### config.mk
export PLATFORM = asap7
export DESIGN_NAME = instr_issue_unit_flat
export DESIGN_NICKNAME = d
export VERILOG_FILES = /design/src/rtl/instr_issue_unit_if.sv /design/src/rtl/instr_issue_unit.sv /design/src/flat_wrapper.sv
export SDC_FILE = /design/constraint.sdc
export NUM_CORES = 1
export LEC_CHECK = 0
export BUFFER_PORTS_ARGS = -buffer_cell BUFx2_ASAP7_75t_R
export CORE_MARGIN = 2.5
export CORE_UTILIZATION = 56
export CORNER = TC
export CTS_BUF_LIST = BUFx4_ASAP7_75t_R BUFx8_ASAP7_75t_R
export DETAILED_ROUTE_END_ITERATION = 6
export PLACE_DENSITY = 0.85
export SYNTH_ARGS = -nofsm -noshare
export SYNTH_HDL_FRONTEND = slang
export SYNTH_SLANG_ARGS = --single-unit
### constraint.sdc
# times in ps, capacitances in fF
create_clock -name clk -period 580 [get_ports clk]
set_input_delay 29 -clock clk [delete_from_list [all_inputs] [get_ports clk]]
set_output_delay 29 -clock clk [all_outputs]
set_load 2 [all_outputs]
### src/rtl/instr_issue_unit_if.sv
// ---------------------------------------------------------------------------
// instr_issue_unit_if
// Instruction bus between the issue unit (master) and the processor (slave).
//   opcode      [2:0]  instruction opcode, 000 = no-op
//   in_addr1    [2:0]  first source register (IR[5:3])
//   in_addr2    [2:0]  second source register (IR[2:0])
//   dest_addr   [2:0]  destination register (IR[8:6])
//   branch_addr [5:0]  encoded branch target (IR[5:0])
//   issue_valid        one-cycle strobe per issued instruction
//   branch_flag        processor -> issue unit, 1 = branch taken
//   branch_out  [7:0]  processor -> issue unit, resolved target (low 6 bits used)
// ---------------------------------------------------------------------------
interface instr_issue_unit_if;
  logic [2:0] opcode;
  logic [2:0] in_addr1;
  logic [2:0] in_addr2;
  logic [2:0] dest_addr;
  logic [5:0] branch_addr;
  logic       issue_valid;
  logic       branch_flag;
  logic [7:0] branch_out;

  modport master (
    output opcode, in_addr1, in_addr2, dest_addr, branch_addr, issue_valid,
    input  branch_flag, branch_out
  );

  modport slave (
    input  opcode, in_addr1, in_addr2, dest_addr, branch_addr, issue_valid,
    output branch_flag, branch_out
  );
endinterface

### src/rtl/instr_issue_unit.sv
// ---------------------------------------------------------------------------
// instr_issue_unit
// Instruction fetch/issue sequencer. Holds a loadable program memory and a
// PC, fetches one word at a time, drives the decoded fields to the processor
// and redirects the PC from the processor's branch resolution.
//
// Ports:
//   clk, rst              clock, synchronous active-high reset
//   start, start_pc       begin execution at start_pc (IDLE/HALT only)
//   prog_we/addr/data     program-memory write port (IDLE/HALT only)
//   bus (master)          instruction bus to the processor, see the interface
//   pc                    current program counter
//   busy                  high in FETCH/ISSUE/WAIT_BR
//   halted                high in HALT
//   retire_count          saturating count of issued instructions, only
//                         present when IIU_RETIRE_CNT_EN is defined
//
// Optional feature macro: IIU_RETIRE_CNT_EN
// ---------------------------------------------------------------------------
module instr_issue_unit #(
  parameter int          IMEM_DEPTH = 64,
  parameter int          BR_WAIT    = 2,       // legal 1..7
  parameter logic [11:0] HALT_WORD  = 12'h1C0
) (
  input  logic                          clk,
  input  logic                          rst,
  input  logic                          start,
  input  logic [$clog2(IMEM_DEPTH)-1:0] start_pc,
  input  logic                          prog_we,
  input  logic [$clog2(IMEM_DEPTH)-1:0] prog_addr,
  input  logic [11:0]                   prog_data,
  instr_issue_unit_if.master            bus,
  output logic [$clog2(IMEM_DEPTH)-1:0] pc,
  output logic                          busy,
  output logic                          halted
`ifdef IIU_RETIRE_CNT_EN
  ,
  output logic [15:0]                   retire_count
`endif
);

  localparam int PC_W = $clog2(IMEM_DEPTH);

  typedef enum logic [2:0] {
    S_IDLE,
    S_FETCH,
    S_ISSUE,
    S_WAIT_BR,
    S_HALT
  } state_e;

  state_e            state_q, state_d;
  logic [PC_W-1:0]   pc_q, pc_d;
  logic [11:0]       ir_q, ir_d;
  logic [11:0]       out_ir_q, out_ir_d;   // word currently presented on the bus
  logic              valid_q, valid_d;
  logic [2:0]        wcnt_q, wcnt_d;
  logic              busy_q, busy_d;
  logic              halted_q, halted_d;

  logic [11:0]       imem [IMEM_DEPTH];
  logic [11:0]       rd_word;
  logic              ctl_ok;
  logic              start_ok;
  logic              mem_we;
  logic              unused_br_hi;

  // Loading and starting are only accepted while the sequencer is parked.
  assign ctl_ok   = (state_q == S_IDLE) || (state_q == S_HALT);
  assign start_ok = start && ctl_ok;
  assign mem_we   = prog_we && ctl_ok;
  assign rd_word  = imem[pc_q];

  // Only the low PC_W bits of the processor's branch target are meaningful.
  assign unused_br_hi = ^bus.branch_out[7:PC_W];

  // NOTE: the program memory has no reset so it maps onto plain RAM; its
  // contents survive rst and must be loaded before use.
  always_ff @(posedge clk) begin
    if (mem_we) imem[prog_addr] <= prog_data;
  end

  always_comb begin
    // NOTE: every _d gets a default first so no path leaves it unassigned,
    // which would otherwise infer a latch.
    state_d  = state_q;
    pc_d     = pc_q;
    ir_d     = ir_q;
    out_ir_d = out_ir_q;
    valid_d  = 1'b0;
    wcnt_d   = wcnt_q;

    unique case (state_q)
      S_IDLE, S_HALT: begin
        if (start_ok) begin
          pc_d    = start_pc;
          state_d = S_FETCH;
        end
      end

      S_FETCH: begin
        // Outputs are registered, so the bus word is decided here together
        // with IR; a halt word is never presented.
        ir_d    = rd_word;
        state_d = S_ISSUE;
        if (rd_word != HALT_WORD) begin
          out_ir_d = rd_word;
          valid_d  = 1'b1;
        end
      end

      S_ISSUE: begin
        if (ir_q == HALT_WORD) begin
          state_d = S_HALT;
        end else if (ir_q[11:9] == 3'b111) begin
          wcnt_d  = 3'(BR_WAIT);
          state_d = S_WAIT_BR;
        end else begin
          pc_d     = pc_q + PC_W'(1);
          out_ir_d = '0;
          state_d  = S_FETCH;
        end
      end

      S_WAIT_BR: begin
        wcnt_d = wcnt_q - 3'd1;
        if (wcnt_q == 3'd1) begin
          pc_d     = bus.branch_flag ? bus.branch_out[PC_W-1:0] : pc_q + PC_W'(1);
          out_ir_d = '0;
          state_d  = S_FETCH;
        end
      end

      default: state_d = S_IDLE;
    endcase

    busy_d   = (state_d == S_FETCH) || (state_d == S_ISSUE) || (state_d == S_WAIT_BR);
    halted_d = (state_d == S_HALT);
  end

  // NOTE: sequential state uses non-blocking assignments so every flop
  // samples values from before the edge, independent of statement order.
  always_ff @(posedge clk) begin
    if (rst) begin
      state_q  <= S_IDLE;
      pc_q     <= '0;
      ir_q     <= '0;
      out_ir_q <= '0;
      valid_q  <= 1'b0;
      wcnt_q   <= '0;
      busy_q   <= 1'b0;
      halted_q <= 1'b0;
    end else begin
      state_q  <= state_d;
      pc_q     <= pc_d;
      ir_q     <= ir_d;
      out_ir_q <= out_ir_d;
      valid_q  <= valid_d;
      wcnt_q   <= wcnt_d;
      busy_q   <= busy_d;
      halted_q <= halted_d;
    end
  end

  assign bus.opcode      = out_ir_q[11:9];
  assign bus.dest_addr   = out_ir_q[8:6];
  assign bus.in_addr1    = out_ir_q[5:3];
  assign bus.in_addr2    = out_ir_q[2:0];
  assign bus.branch_addr = out_ir_q[5:0];
  assign bus.issue_valid = valid_q;
  assign pc              = pc_q;
  assign busy            = busy_q;
  assign halted          = halted_q;

`ifdef IIU_RETIRE_CNT_EN
  logic [15:0] retire_q, retire_d;

  always_comb begin
    retire_d = retire_q;
    if (start_ok)                            retire_d = '0;
    else if (valid_q && retire_q != 16'hFFFF) retire_d = retire_q + 16'd1;
  end

  always_ff @(posedge clk) begin
    if (rst) retire_q <= '0;
    else     retire_q <= retire_d;
  end

  assign retire_count = retire_q;
`endif

endmodule

### src/flat_wrapper.sv
// flat-port wrapper written by rule: the top's interface ports become plain ports
module instr_issue_unit_flat 
#(
  parameter int          IMEM_DEPTH = 64,
  parameter int          BR_WAIT    = 2,                    
  parameter logic [11:0] HALT_WORD  = 12'h1C0
)
  (clk, rst, start, start_pc, prog_we, prog_addr, prog_data, pc, busy, halted, bus_opcode, bus_in_addr1, bus_in_addr2, bus_dest_addr, bus_branch_addr, bus_issue_valid, bus_branch_flag, bus_branch_out);
  instr_issue_unit_if bus_i ();
  input  logic clk;
  input  logic rst;
  input  logic start;
  input  logic [$clog2(IMEM_DEPTH)-1:0] start_pc;
  input  logic prog_we;
  input  logic [$clog2(IMEM_DEPTH)-1:0] prog_addr;
  input  logic [11:0] prog_data;
  output logic [$clog2(IMEM_DEPTH)-1:0] pc;
  output logic busy;
  output logic halted;
  output wire logic [$bits(bus_i.opcode)-1:0] bus_opcode;
  output wire logic [$bits(bus_i.in_addr1)-1:0] bus_in_addr1;
  output wire logic [$bits(bus_i.in_addr2)-1:0] bus_in_addr2;
  output wire logic [$bits(bus_i.dest_addr)-1:0] bus_dest_addr;
  output wire logic [$bits(bus_i.branch_addr)-1:0] bus_branch_addr;
  output wire logic [$bits(bus_i.issue_valid)-1:0] bus_issue_valid;
  input wire logic [$bits(bus_i.branch_flag)-1:0] bus_branch_flag;
  input wire logic [$bits(bus_i.branch_out)-1:0] bus_branch_out;
  assign bus_opcode = bus_i.opcode;
  assign bus_in_addr1 = bus_i.in_addr1;
  assign bus_in_addr2 = bus_i.in_addr2;
  assign bus_dest_addr = bus_i.dest_addr;
  assign bus_branch_addr = bus_i.branch_addr;
  assign bus_issue_valid = bus_i.issue_valid;
  assign bus_i.branch_flag = bus_branch_flag;
  assign bus_i.branch_out = bus_branch_out;
  instr_issue_unit #(.IMEM_DEPTH(IMEM_DEPTH), .BR_WAIT(BR_WAIT), .HALT_WORD(HALT_WORD)) u_core (.clk(clk), .rst(rst), .start(start), .start_pc(start_pc), .prog_we(prog_we), .prog_addr(prog_addr), .prog_data(prog_data), .bus(bus_i), .pc(pc), .busy(busy), .halted(halted));
endmodule
== Word level (Yosys, flattened, before mapping) ==
Memory sizes are Yosys's and may differ from the RTL's. A register that Yosys moved wholly into a read port is not among the register bits.
Index checks and enable logic that the tools add are counted.

* Register bits after elaboration: 39
* Bits in writable memories: 768
* Word-level logic and storage cells: 68
* Memories: 1

* $add $sub $neg: 2
* Equal/unequal tests: 18
* Mux-type cells: 24
* Bitwise logic cells: 1
* Reduce and logical (&&, ||, !) cells: 14

{| class="wikitable"
|+ Memory list
! name !! depth !! width !! rd ports !! clocked after memory_dff !! write ports !! RTL line !! RTL
|-
| u_core.imem || 64 || 12 || 1 || 1 || 1 || instr_issue_unit.sv:61 || <nowiki>logic [11:0] imem [IMEM_DEPTH];</nowiki>
|}

{| class="wikitable"
|+ Operators with widths
! operator !! count
|-
| $mux W12 || 4
|-
| $mux W6 || 7
|-
| $pmux W12 S3 || 1
|-
| $pmux W6 S3 || 1
|-
| $mux W3 || 5
|-
| $eq A12 B9 Y1 const B || 1
|-
| $eq A3 B2 Y1 const B || 4
|-
| $ne A12 B9 Y1 const B || 1
|-
| $pmux W3 S4 || 1
|-
| $reduce_and A5 Y1 || 2
|-
| $eq A3 B1 Y1 const B || 3
|-
| $eq A3 B3 Y1 const B || 3
|-
| $ne A2 B1 Y1 const B || 4
|-
| $add A6 B1 Y6 const B || 1
|-
| $pmux W3 S2 || 1
|-
| $reduce_bool A3 Y1 || 2
|-
| $ne A2 B2 Y1 const B || 2
|-
| $reduce_or A2 Y1 || 2
|-
| $logic_not A3 Y1 || 1
|-
| $logic_or A1 B1 Y1 || 3
|-
| $mux W1 || 3
|-
| $reduce_and A3 Y1 || 1
|-
| $sub A3 B1 Y3 const B || 1
|-
| $logic_and A1 B1 Y1 || 2
|-
| 3 further kinds || 3
|}

== Logic depth before layout (Yosys ltp) ==
Gate-level depths: netlist of run 1.

* Depth in word-level cells: 8
* Depth in mapped cells: 14
* Mapped depth without buffers: 10

== Least setup slack after synthesis of run 1 ==
No wires, ideal clock.

* Path type: reg-to-reg
* Start: reg with a tool-made name
* End: reg u_core.out_ir_q[6]
* Arrival: 423.7 ps
* Required time: 559.1 ps
* Setup slack: 135.4 ps
* Cell stages (with the launch flop): 13
* Buffers on the path: 5
* Clock period less this slack: 444.6 ps
* Cell sequence: DFFHQNx1 BUFx6f BUFx4f BUFx2 BUFx2 OA211x2 OR5x1 AO22x1 OR5x1 OA31x2 BUFx6f OR3x1 OAI21x1

{| class="wikitable"
|+ RTL lines
! element !! RTL line !! RTL
|-
| to (signal assigned) || instr_issue_unit.sv:157 || <nowiki>out_ir_q <= out_ir_d;</nowiki>
|-
| to (decl) || instr_issue_unit.sv:55 || <nowiki>logic [11:0] out_ir_q, out_ir_d;</nowiki>
|}

==> run_results.csv, run 1 <==
group,metric,value,unit
clocking,cts_buffers,92,
route,post_drt_wl_per_cell,2.61,um
sta,setup_violations,0,
clocking,clockBufferDepth,3,
floorplanning,io_pins,64,
setup_path,worst-path-buf-inv,1,
clocking,h-tree-depth,3,
setup_path,slowest_delay,95,ps
setup_path,cp_common_cell,"OR3x1",
placement,hpwl,7.11,mm
synth,synth_top_area_share,0.437,
synth,ys_ff_latch,812,
pwr,p_total,4.83,mW
grt,grt_pass1_vias,31900,
floorplanning,die_h,36.1,um
placement,gp_congestion,0.589,
floorplanning,start_util,0.567,
floorplanning,core,956,sq um
clocking,cts.clk_slew.worst_paths,16,ps
synth,async_flop_share,0,
sta,hold_viol_final,0,
setup_path,worstPathRequired,660,ps
floorplanning,die_x,36.1,um
run_status,status,"finished clean",
setup_path,reg2reg_slack,14,ps
synth,synth_comb_area_leader,"simple AND/OR/NAND/NOR gates",
synth,synthFlopType,"DFFHQNx1",
setup_path,critPathLaunchType,"flip-flop",
sta,rsz0062_at_grt,"no",
sta,tns,0,ps
route,drtAntennaViolNets,0,
route,drt-pass1-iter-count,4,
grt,grt_max_degree,103,
synth,yosysMostFrequentCell,"DFFHQNx1",
floorplanning,die_area,0.00130,sq mm
grt,grt_pass1_wl,17.6,mm
synth,syn_inst,4258,
final_layout,nNetsFinal,4138,
route,wirelength,11.7,mm
pwr,power_density,8650,mW/mm^2
pwr,peakVddDrop,2710,uV
setup_path,critPathArrivalTime,646,ps
synth,synthSimpleGateAreaFrac,0.255,
route,drcViolationCount,0,
synth,ys_seq_area_frac,0.437,
setup_path,crit_path_top_delay_cell,"DFFHQNx3",
setup_path,critPathMaxFanout,80,
synth,synth-xor-area-share,0.000296,
synth,synthTopCellsByArea,"DFFHQNx1, AO21x1, NOR2x1",
floorplanning,std_cell_rows,114,
setup_path,path_class,"flip-flop to flip-flop",
clocking,cts_tree,"built",
route,drt-initial-drc-count,987,
sta,skew,7.59,ps
setup_path,crit_family,"compound AO/OA/AOI/OAI gates",
placement,io_buffers,61,
sta,relSlewSlack,0.128,
synth,yosys-top-cells-count,"DFFHQNx1, AO21x1, NOR2x1",
synth,synth_fa_ha_area_frac,0,
clocking,clkSinkCount,812,
clocking,post_cts.repair.setup_buffers,0,
final_layout,final_cells,4461,
final_layout,syn_to_final_growth,3.22,%
clocking,cts_root_buf,"BUFx8",
route,vias,36900,
setup_path,critPathCaptureType,"flip-flop",
sta,fin_crit,566,ps
synth,synth_compound_area_frac,0.234,
sta,maxSlewViolCount,0,
grt,grt_overflow,0,
final_layout,drive_gt1_frac,0.228,
clocking,clk_latency,97,ps
synth,synthesis.area,542,sq um
sta,fin_crit_sh,0.975,
pwr,leakagePower,481,nW
synth,synth_nets,4295,
placement,dp_cells,4267,
synth,synth_top_cell_by_area,"DFFHQNx1",
sta,worst_slew_pin_slew,279,ps
worst_hold_path,hp-class,"input port to flip-flop",
flow_run,cap_violations,0,
route,avgViaCountPerCell,8.28,
sta,clock.fmax,1770,MHz
setup_path,worstPathCellList,"BUFx10 > OA211x2 > OR3x1 > AND3x1 > OR3x1 > AO21x1 > OR5x1 > OA31x2 > OA21x2 > NOR2x1",
grt,track_usage,0.103,
synth,synth_area_per_cell,0.127,sq um
synth,ys_types,35,
synth,synth_warnings,1,
final_layout,antennaDiodeCount,0,
## layout make-up
cell class | instances | area (sq um)
timing repair buffer | 146 | 12.9
multi-input combinational | 2826 | 265
fill | 4520 | 397
tap | 286 | 8.34
clock inverter | 8 | 1.14
sequential | 812 | 237
inverter | 223 | 9.87
clock buffer | 160 | 25.2
## placed cells by master (no fill, tap or decap), drive strengths merged, types with 7 or more instances in the layout
master / Yosys / layout
OA21: 209 / 209
NOR2: 623 / 623
AO21: 718 / 718
AND4: 9 / 9
AO32: 8 / 8
OR3: 60 / 60
OR2: 19 / 19
AND2: 141 / 141
DFFHQN: 812 / 812
AND5: 7 / 7
INV: 223 / 229
OA33: 8 / 8
OR5: 7 / 7
AND3: 48 / 48
AO33: 58 / 58
AOI211: 7 / 7
OR4: 48 / 48
NAND2: 599 / 599
BUF: 397 / 306
AOI21: 9 / 9
OA211: 195 / 195
AO22: 31 / 31
## cell families after synthesis
group | after synthesis
compound gates | 1263
xor+xnor | 1
buf+inv | 620
flops | 812
simple gates | 1562
## power breakdown
group	internal, mW	total (mW)	switching [mW]
combinational	0.588	1.06	0.475
clock	0.825	1.42	0.591
sequential	2.13	2.35	0.221
total	3.55	4.83	1.29
## per-stage QoR
| stage | area, sq um | hold slack (ps) | setup WS, ps | util |
|---|---|---|---|---|
| after floorplan | 542 | 44.3 | 135 | - |
| after global placement | 531 | 52.9 | 53.8 | 0.555 |
| after detailed placement | 531 | 54.8 | 50.0 | 0.555 |
| after CTS | 559 | 0.815 | 52.1 | 0.585 |
| after global routing | 559 | 3.70 | 19.0 | 0.585 |
| final | 559 | 6.81 | 14.4 | 0.585 |
## layer usage
metal  up-vias  wire, um  track usage
M1       13900         -            -
M2       20100      4170        0.246
M3        2660      5520        0.208
M4         232      1740       0.0316
M5          10       216       0.0172
M6           2         4            0
M7           -         3            0
## final timing paths
check,start,depth (start not counted),to
worst max register to register,flip-flop,10,u_core.out_ir_q[2]$_SDFFE_PP0P_
worst max-delay path,flip-flop,10,u_core.out_ir_q[2]$_SDFFE_PP0P_
worst min-delay path,prog_data[8],2,u_core.imem[35][8]$_DFFE_PP_
worst min register to register,u_core.imem[17][1]$_DFFE_PP_,1,u_core.imem[17][1]$_DFFE_PP_
## what timing repair did
item | 4_1_cts | 5_1_grt
hold buffers | 25 | 1
setup endpoints to repair | 0 | 0
hold endpoints to repair | 101 | 1
gates resized for setup | 0 | 0
## worst register-to-register path: stages (launching register included)
cell	delay, ps
DFFHQNx3	95
BUFx10	51
OA211x2	135
OR3x1	31
AND3x1	18
OR3x1	35
AO21x1	30
OR5x1	59
OA31x2	46
OA21x2	40
NOR2x1	10
## flip-flops by register name (all words and copies together) (netlist names), named ones only
register	flops
u_core.bus.issue_valid	1
u_core.imem	768
u_core.busy	1
u_core.state_q	3
u_core.out_ir_q	12
u_core.ir_q	12
u_core.pc	6
u_core.wcnt_q	3
(Power assumes the default switching activity.)
==> inputs of run 2 (changes only) <==
--- a/config.mk
+++ b/config.mk
@@ -11,7 +11,7 @@
 export CORNER = TC
 export CTS_BUF_LIST = BUFx4_ASAP7_75t_R BUFx8_ASAP7_75t_R
 export DETAILED_ROUTE_END_ITERATION = 6
-export PLACE_DENSITY = 0.85
+export PLACE_DENSITY = 0.75
 export SYNTH_ARGS = -nofsm -noshare
 export SYNTH_HDL_FRONTEND = slang
 export SYNTH_SLANG_ARGS = --single-unit
==> run_results.csv, run 2 (synthesis gave the netlist of run 1 again) <==
group,metric,value,unit
setup_path,slowest_delay,103,ps
flow_run,cap_violations,0,
final_layout,syn_to_final_growth,3.37,%
final_layout,fin_util,0.586,
setup_path,crit_path_top_delay_cell,"OA211x2",
sta,setup_violations,12,
final_layout,final_common_cell,"DFFHQNx1",
route,drtAntennaViolNets,0,
floorplanning,die_h,36.1,um
run_status,violations,"setup timing",
route,topRoutingLayerUsed,"M6",
placement,io_buffers,61,
route,dr_wl_m4,1.49,mm
sta,fin_crit_sh,1.03,
worst_hold_path,hp-class,"input port to flip-flop",
clocking,cts_buffers,95,
clocking,h-tree-depth,3,
clocking,cts_root_buf,"BUFx8",
route,vias,36000,
pwr,peakVddDrop,2870,uV
clocking,clockBufferDepth,3,
sta,clock.fmax,1670,MHz
floorplanning,die_x,36.1,um
final_layout,drive_gt1_frac,0.230,
pwr,p_total,4.80,mW
final_layout,regArea,237,sq um
floorplanning,std_cell_rows,114,
route,drt-pass1-iter-count,4,
route,drcViolationCount,0,
setup_path,critPathArrivalTime,681,ps
grt,grt_pass1_wl,17.6,mm
floorplanning,die_area,0.00130,sq mm
setup_path,path_class,"flip-flop to flip-flop",
setup_path,worstPathCellList,"BUFx24 > OA211x2 > OR3x1 > AND3x1 > OR3x1 > AO22x1 > OR4x1 > OA31x2 > OR3x1 > OAI21x1",
clocking,cts_tree,"built",
sta,hold_viol_final,0,
clocking,clkSinkCount,812,
sta,worst_slew_pin_slew,292,ps
floorplanning,start_util,0.567,
route,drt-m2-wl,4.58,mm
final_layout,nNetsFinal,4152,
clocking,clk_latency,99,ps
sta,skew,7.64,ps
sta,layout_setup_ws,-17.5,ps
sta,rsz0062_at_grt,"no",
setup_path,critPathMaxFanout,110,
route,wl_m3,5.49,mm
final_layout,antennaDiodeCount,0,
sta,relSlewSlack,0.0863,
grt,grt_max_degree,109,
grt,grt_overflow,0,
pwr,power_density,8580,mW/mm^2
final_layout,reg.largest.list,"u_core.imem (768), u_core.ir_q (12), u_core.out_ir_q (12)",
route,drt-initial-drc-count,869,
placement,gp_congestion,0.578,
placement,hpwl,7.24,mm
pwr,leakagePower,484,nW
floorplanning,io_pins,64,
run_status,status,"finished with violations",
final_layout,final_cell_mix,"DFFHQNx1, AO21x1, NOR2x1, NAND2x1, INVx1",
grt,track_usage,0.105,
setup_path,critPathLaunchType,"flip-flop",
setup_path,worst-path-buf-inv,1,
setup_path,crit_family,"compound AO/OA/AOI/OAI gates",
setup_path,critPathCaptureType,"flip-flop",
setup_path,worstPathRequired,663,ps
route,post_drt_wl_per_cell,2.65,um
grt,grt_pass1_vias,31300,
final_layout,top_register,"u_core.imem",
sta,maxSlewViolCount,0,
final_layout,nFillCells,4888,
setup_path,cp_common_cell,"OR3x1",
route,avgViaCountPerCell,8.06,
sta,fin_crit,598,ps
final_layout,multiInputGateArea,265,sq um
route,wirelength,11.9,mm
clocking,cts.clk_slew.worst_paths,15,ps
final_layout,largest_reg_flops,768,
floorplanning,core,956,sq um
[run 2: cell count changes in the layout (fill, tap and decap cells not counted), sizes merged]
| cell | change |
|---|---|
| OA31 | +1 |
| INV | +10 |
| CKINVDC | -2 |
| BUF | +2 |
[run 2: layout make-up]
type,instances,share of cell area
inverter,223,0.0176
clock buffer,152,0.0429
sequential,812,0.423
tap,286,0.0149
multi-input combinational,2827,0.473
timing repair buffer,156,0.0263
clock inverter,16,0.00180
[run 2: path summary, 6_finish.rpt]
kind | slack [ps] | endpoint | startpoint | cells past startpoint
hold / removal | 6 | u_core.imem[42][10]$_DFFE_PP_ | prog_data[10] | 2
setup reg to reg | -18 | u_core.out_ir_q[7]$_SDFFE_PP0P_ | flip-flop | 10
hold reg to reg | 54 | u_core.imem[17][1]$_DFFE_PP_ | u_core.imem[17][1]$_DFFE_PP_ | 1
setup / recovery | -18 | u_core.out_ir_q[7]$_SDFFE_PP0P_ | flip-flop | 10
[run 2: timing repair]
item / in CTS / in global routing
resized for setup: 0 / 7
hold buffers: 24 / 0
setup buffers: 0 / 3
setup endpoints to repair: 0 / 12
hold endpoints to repair: 53 / 0
[run 2: power breakdown]
part | total [mW] | internal [mW] | switching [mW]
combinational | 1.07 | 0.596 | 0.475
clock | 1.38 | 0.792 | 0.586
sequential | 2.35 | 2.13 | 0.218
total | 4.80 | 3.52 | 1.28
[run 2: metrics by stage]
stage          TNS (ps)  hold WS (ps)  cell area [sq um]  worst slack (ps)  instances
2_1_floorplan         0          44.3                542               135       4258
3_3_place_gp          0          54.1                532              19.3       4274
3_5_place_dp          0          54.3                532              23.7       4274
4_1_cts               0          1.93                559              22.5       4466
5_1_grt               0          4.69                560              4.78       4472
6_report           -183          6.02                560             -17.5       4472
[run 2: routing by layer]
metal,track usage,up-vias
M1,-,13900
M2,0.255,19700
M3,0.207,2166
M4,0.0299,224
M5,0.0195,14
M6,0,0
M7,0,-
==> inputs of run 3 (changes only) <==
==> constraint.sdc (replaced) <==
# times in ps, capacitances in fF
create_clock -name clk -period 720 [get_ports clk]
set_input_delay 36 -clock clk [delete_from_list [all_inputs] [get_ports clk]]
set_output_delay 36 -clock clk [all_outputs]
set_load 2 [all_outputs]
==> run_results.csv, run 3 (synthesis gave the netlist of run 1 again) <==
group,metric,value,unit
clocking,cts.clk_slew.worst_paths,16,ps
placement,gp_congestion,0.589,
route,dr_wl_m4,1.41,mm
sta,maxSlewViolCount,20,
sta,fin_crit_sh,0.857,
sta,setup_violations,0,
clocking,h-tree-depth,3,
sta,fin_crit,617,ps
floorplanning,start_util,0.567,
route,post_drt_wl_per_cell,2.63,um
grt,grt_pass1_vias,30900,
grt,track_usage,0.104,
clocking,clkSinkCount,812,
run_status,status,"finished with violations",
grt,grt_pass1_wl,17.5,mm
floorplanning,std_cell_rows,114,
clocking,cts_tree,"built",
clocking,clockBufferDepth,3,
setup_path,critPathCaptureType,"flip-flop",
route,drcViolationCount,0,
sta,skew,6.89,ps
final_layout,nNetsFinal,4117,
final_layout,top_register,"u_core.imem",
sta,worst_slew_pin_slew,332,ps
clocking,clk_latency,96,ps
final_layout,final_cell_mix,"DFFHQNx1, AO21x1, NOR2x1, NAND2x1, INVx1",
route,avgViaCountPerCell,8.06,
clocking,post_cts.repair.setup_buffers,0,
clocking,cts_buffers,95,
worst_hold_path,hp-class,"input port to flip-flop",
pwr,p_total,3.81,mW
route,wirelength,11.6,mm
floorplanning,die_h,36.1,um
sta,tns,0,ps
run_status,violations,"slew limit",
placement,io_buffers,61,
floorplanning,core,956,sq um
flow_run,cap_violations,0,
final_layout,syn_to_final_growth,2.28,%
sta,clock.fmax,1620,MHz
floorplanning,die_x,36.1,um
setup_path,critPathLaunchType,"flip-flop",
route,drt-initial-drc-count,866,
setup_path,worstPathRequired,797,ps
final_layout,largest_reg_flops,768,
grt,grt_overflow,0,
pwr,power_density,6880,mW/mm^2
clocking,cts_root_buf,"BUFx8",
placement,hpwl,6.98,mm
route,wl_m3,5.30,mm
final_layout,nFillCells,4884,
setup_path,path_class,"flip-flop to flip-flop",
grt,grt_max_degree,146,
route,drt-m2-wl,4.70,mm
route,vias,35600,
final_layout,antennaDiodeCount,0,
floorplanning,io_pins,64,
pwr,leakagePower,475,nW
sta,relSlewSlack,-0.0375,
final_layout,reg.largest.list,"u_core.imem (768), u_core.ir_q (12), u_core.out_ir_q (12)",
pwr,peakVddDrop,2300,uV
final_layout,final_common_cell,"DFFHQNx1",
setup_path,critPathArrivalTime,694,ps
final_layout,drive_gt1_frac,0.220,
route,drtAntennaViolNets,0,
sta,hold_viol_final,0,
setup_path,critPathMaxFanout,145,
route,drt-pass1-iter-count,6,
sta,rsz0062_at_grt,"no",
floorplanning,die_area,0.00130,sq mm
## run 3: changes by cell type in the layout (fill, tap and decap cells not counted), sizes merged
cell,previous run,this run
OA31,2,1
INV,239,236
BUF,308,261
## run 3: final cells by class
type / instances / area [sq um] / area share
multi-input cells: 2826 / 265 / 0.478
flip-flops and latches: 812 / 237 / 0.428
clock buffers: 139 / 22.6 / 0.0409
repair buffers: 122 / 10.7 / 0.0193
inverters: 223 / 9.87 / 0.0178
well taps: 286 / 8.34 / 0.0151
clock inverters: 13 / 0.787 / 0.00142
## run 3: repair_timing
| action | CTS | global route |
|---|---|---|
| hold buffers | 15 | 0 |
| gates resized for setup | 0 | 0 |
| endpoints found under the hold margin | 11 | 0 |
## run 3: path summary, 6_finish.rpt
path	start	endpoint	slack (ps)	cells after the start
hold reg to reg	u_core.imem[17][1]$_DFFE_PP_	u_core.imem[17][1]$_DFFE_PP_	55	1
hold / removal	start_pc[1]	flip-flop	9	3
setup reg to reg	flip-flop	u_core.out_ir_q[4]$_SDFFE_PP0P_	103	9
setup / recovery	flip-flop	u_core.out_ir_q[4]$_SDFFE_PP0P_	103	9
## run 3: through the flow
stage	cells	hold WS, ps	area (sq um)	worst slack, ps	utilization
3_3_place_gp	4254	53.3	529	136	0.554
6_report	4421	9.48	554	103	0.580
4_1_cts	4421	1.30	554	130	0.580
5_1_grt	4421	2.18	554	109	0.580
3_5_place_dp	4254	54.0	529	132	0.554
2_1_floorplan	4258	51.3	542	275	-
## run 3: metal layers
metal	track usage	up-vias	part of all wire
M2	0.258	19600	0.40
M4	0.0298	209	0.12
M3	0.201	2011	0.46
M1	-	13800	-
M7	0	-	0
M6	0	0	0.0011
M5	0.0163	8	0.018
## run 3: critical path: stages (launching register included)
cell and delay [ps]:
DFFHQNx3 96, BUFx10 51, OA211x2 88, OR4x1 43
AND5x1 35, AO21x1 32, OR5x1 56, OA31x2 45
OA21x2 36, NOR2x1 10
## run 3: where the power goes
part | switching [mW] | leakage, nW | internal, mW
clock network | 0.465 | 31.2 | 0.603
logic | 0.377 | 263 | 0.470
registers | 0.175 | 181 | 1.72
total | 1.02 | 475 | 2.79
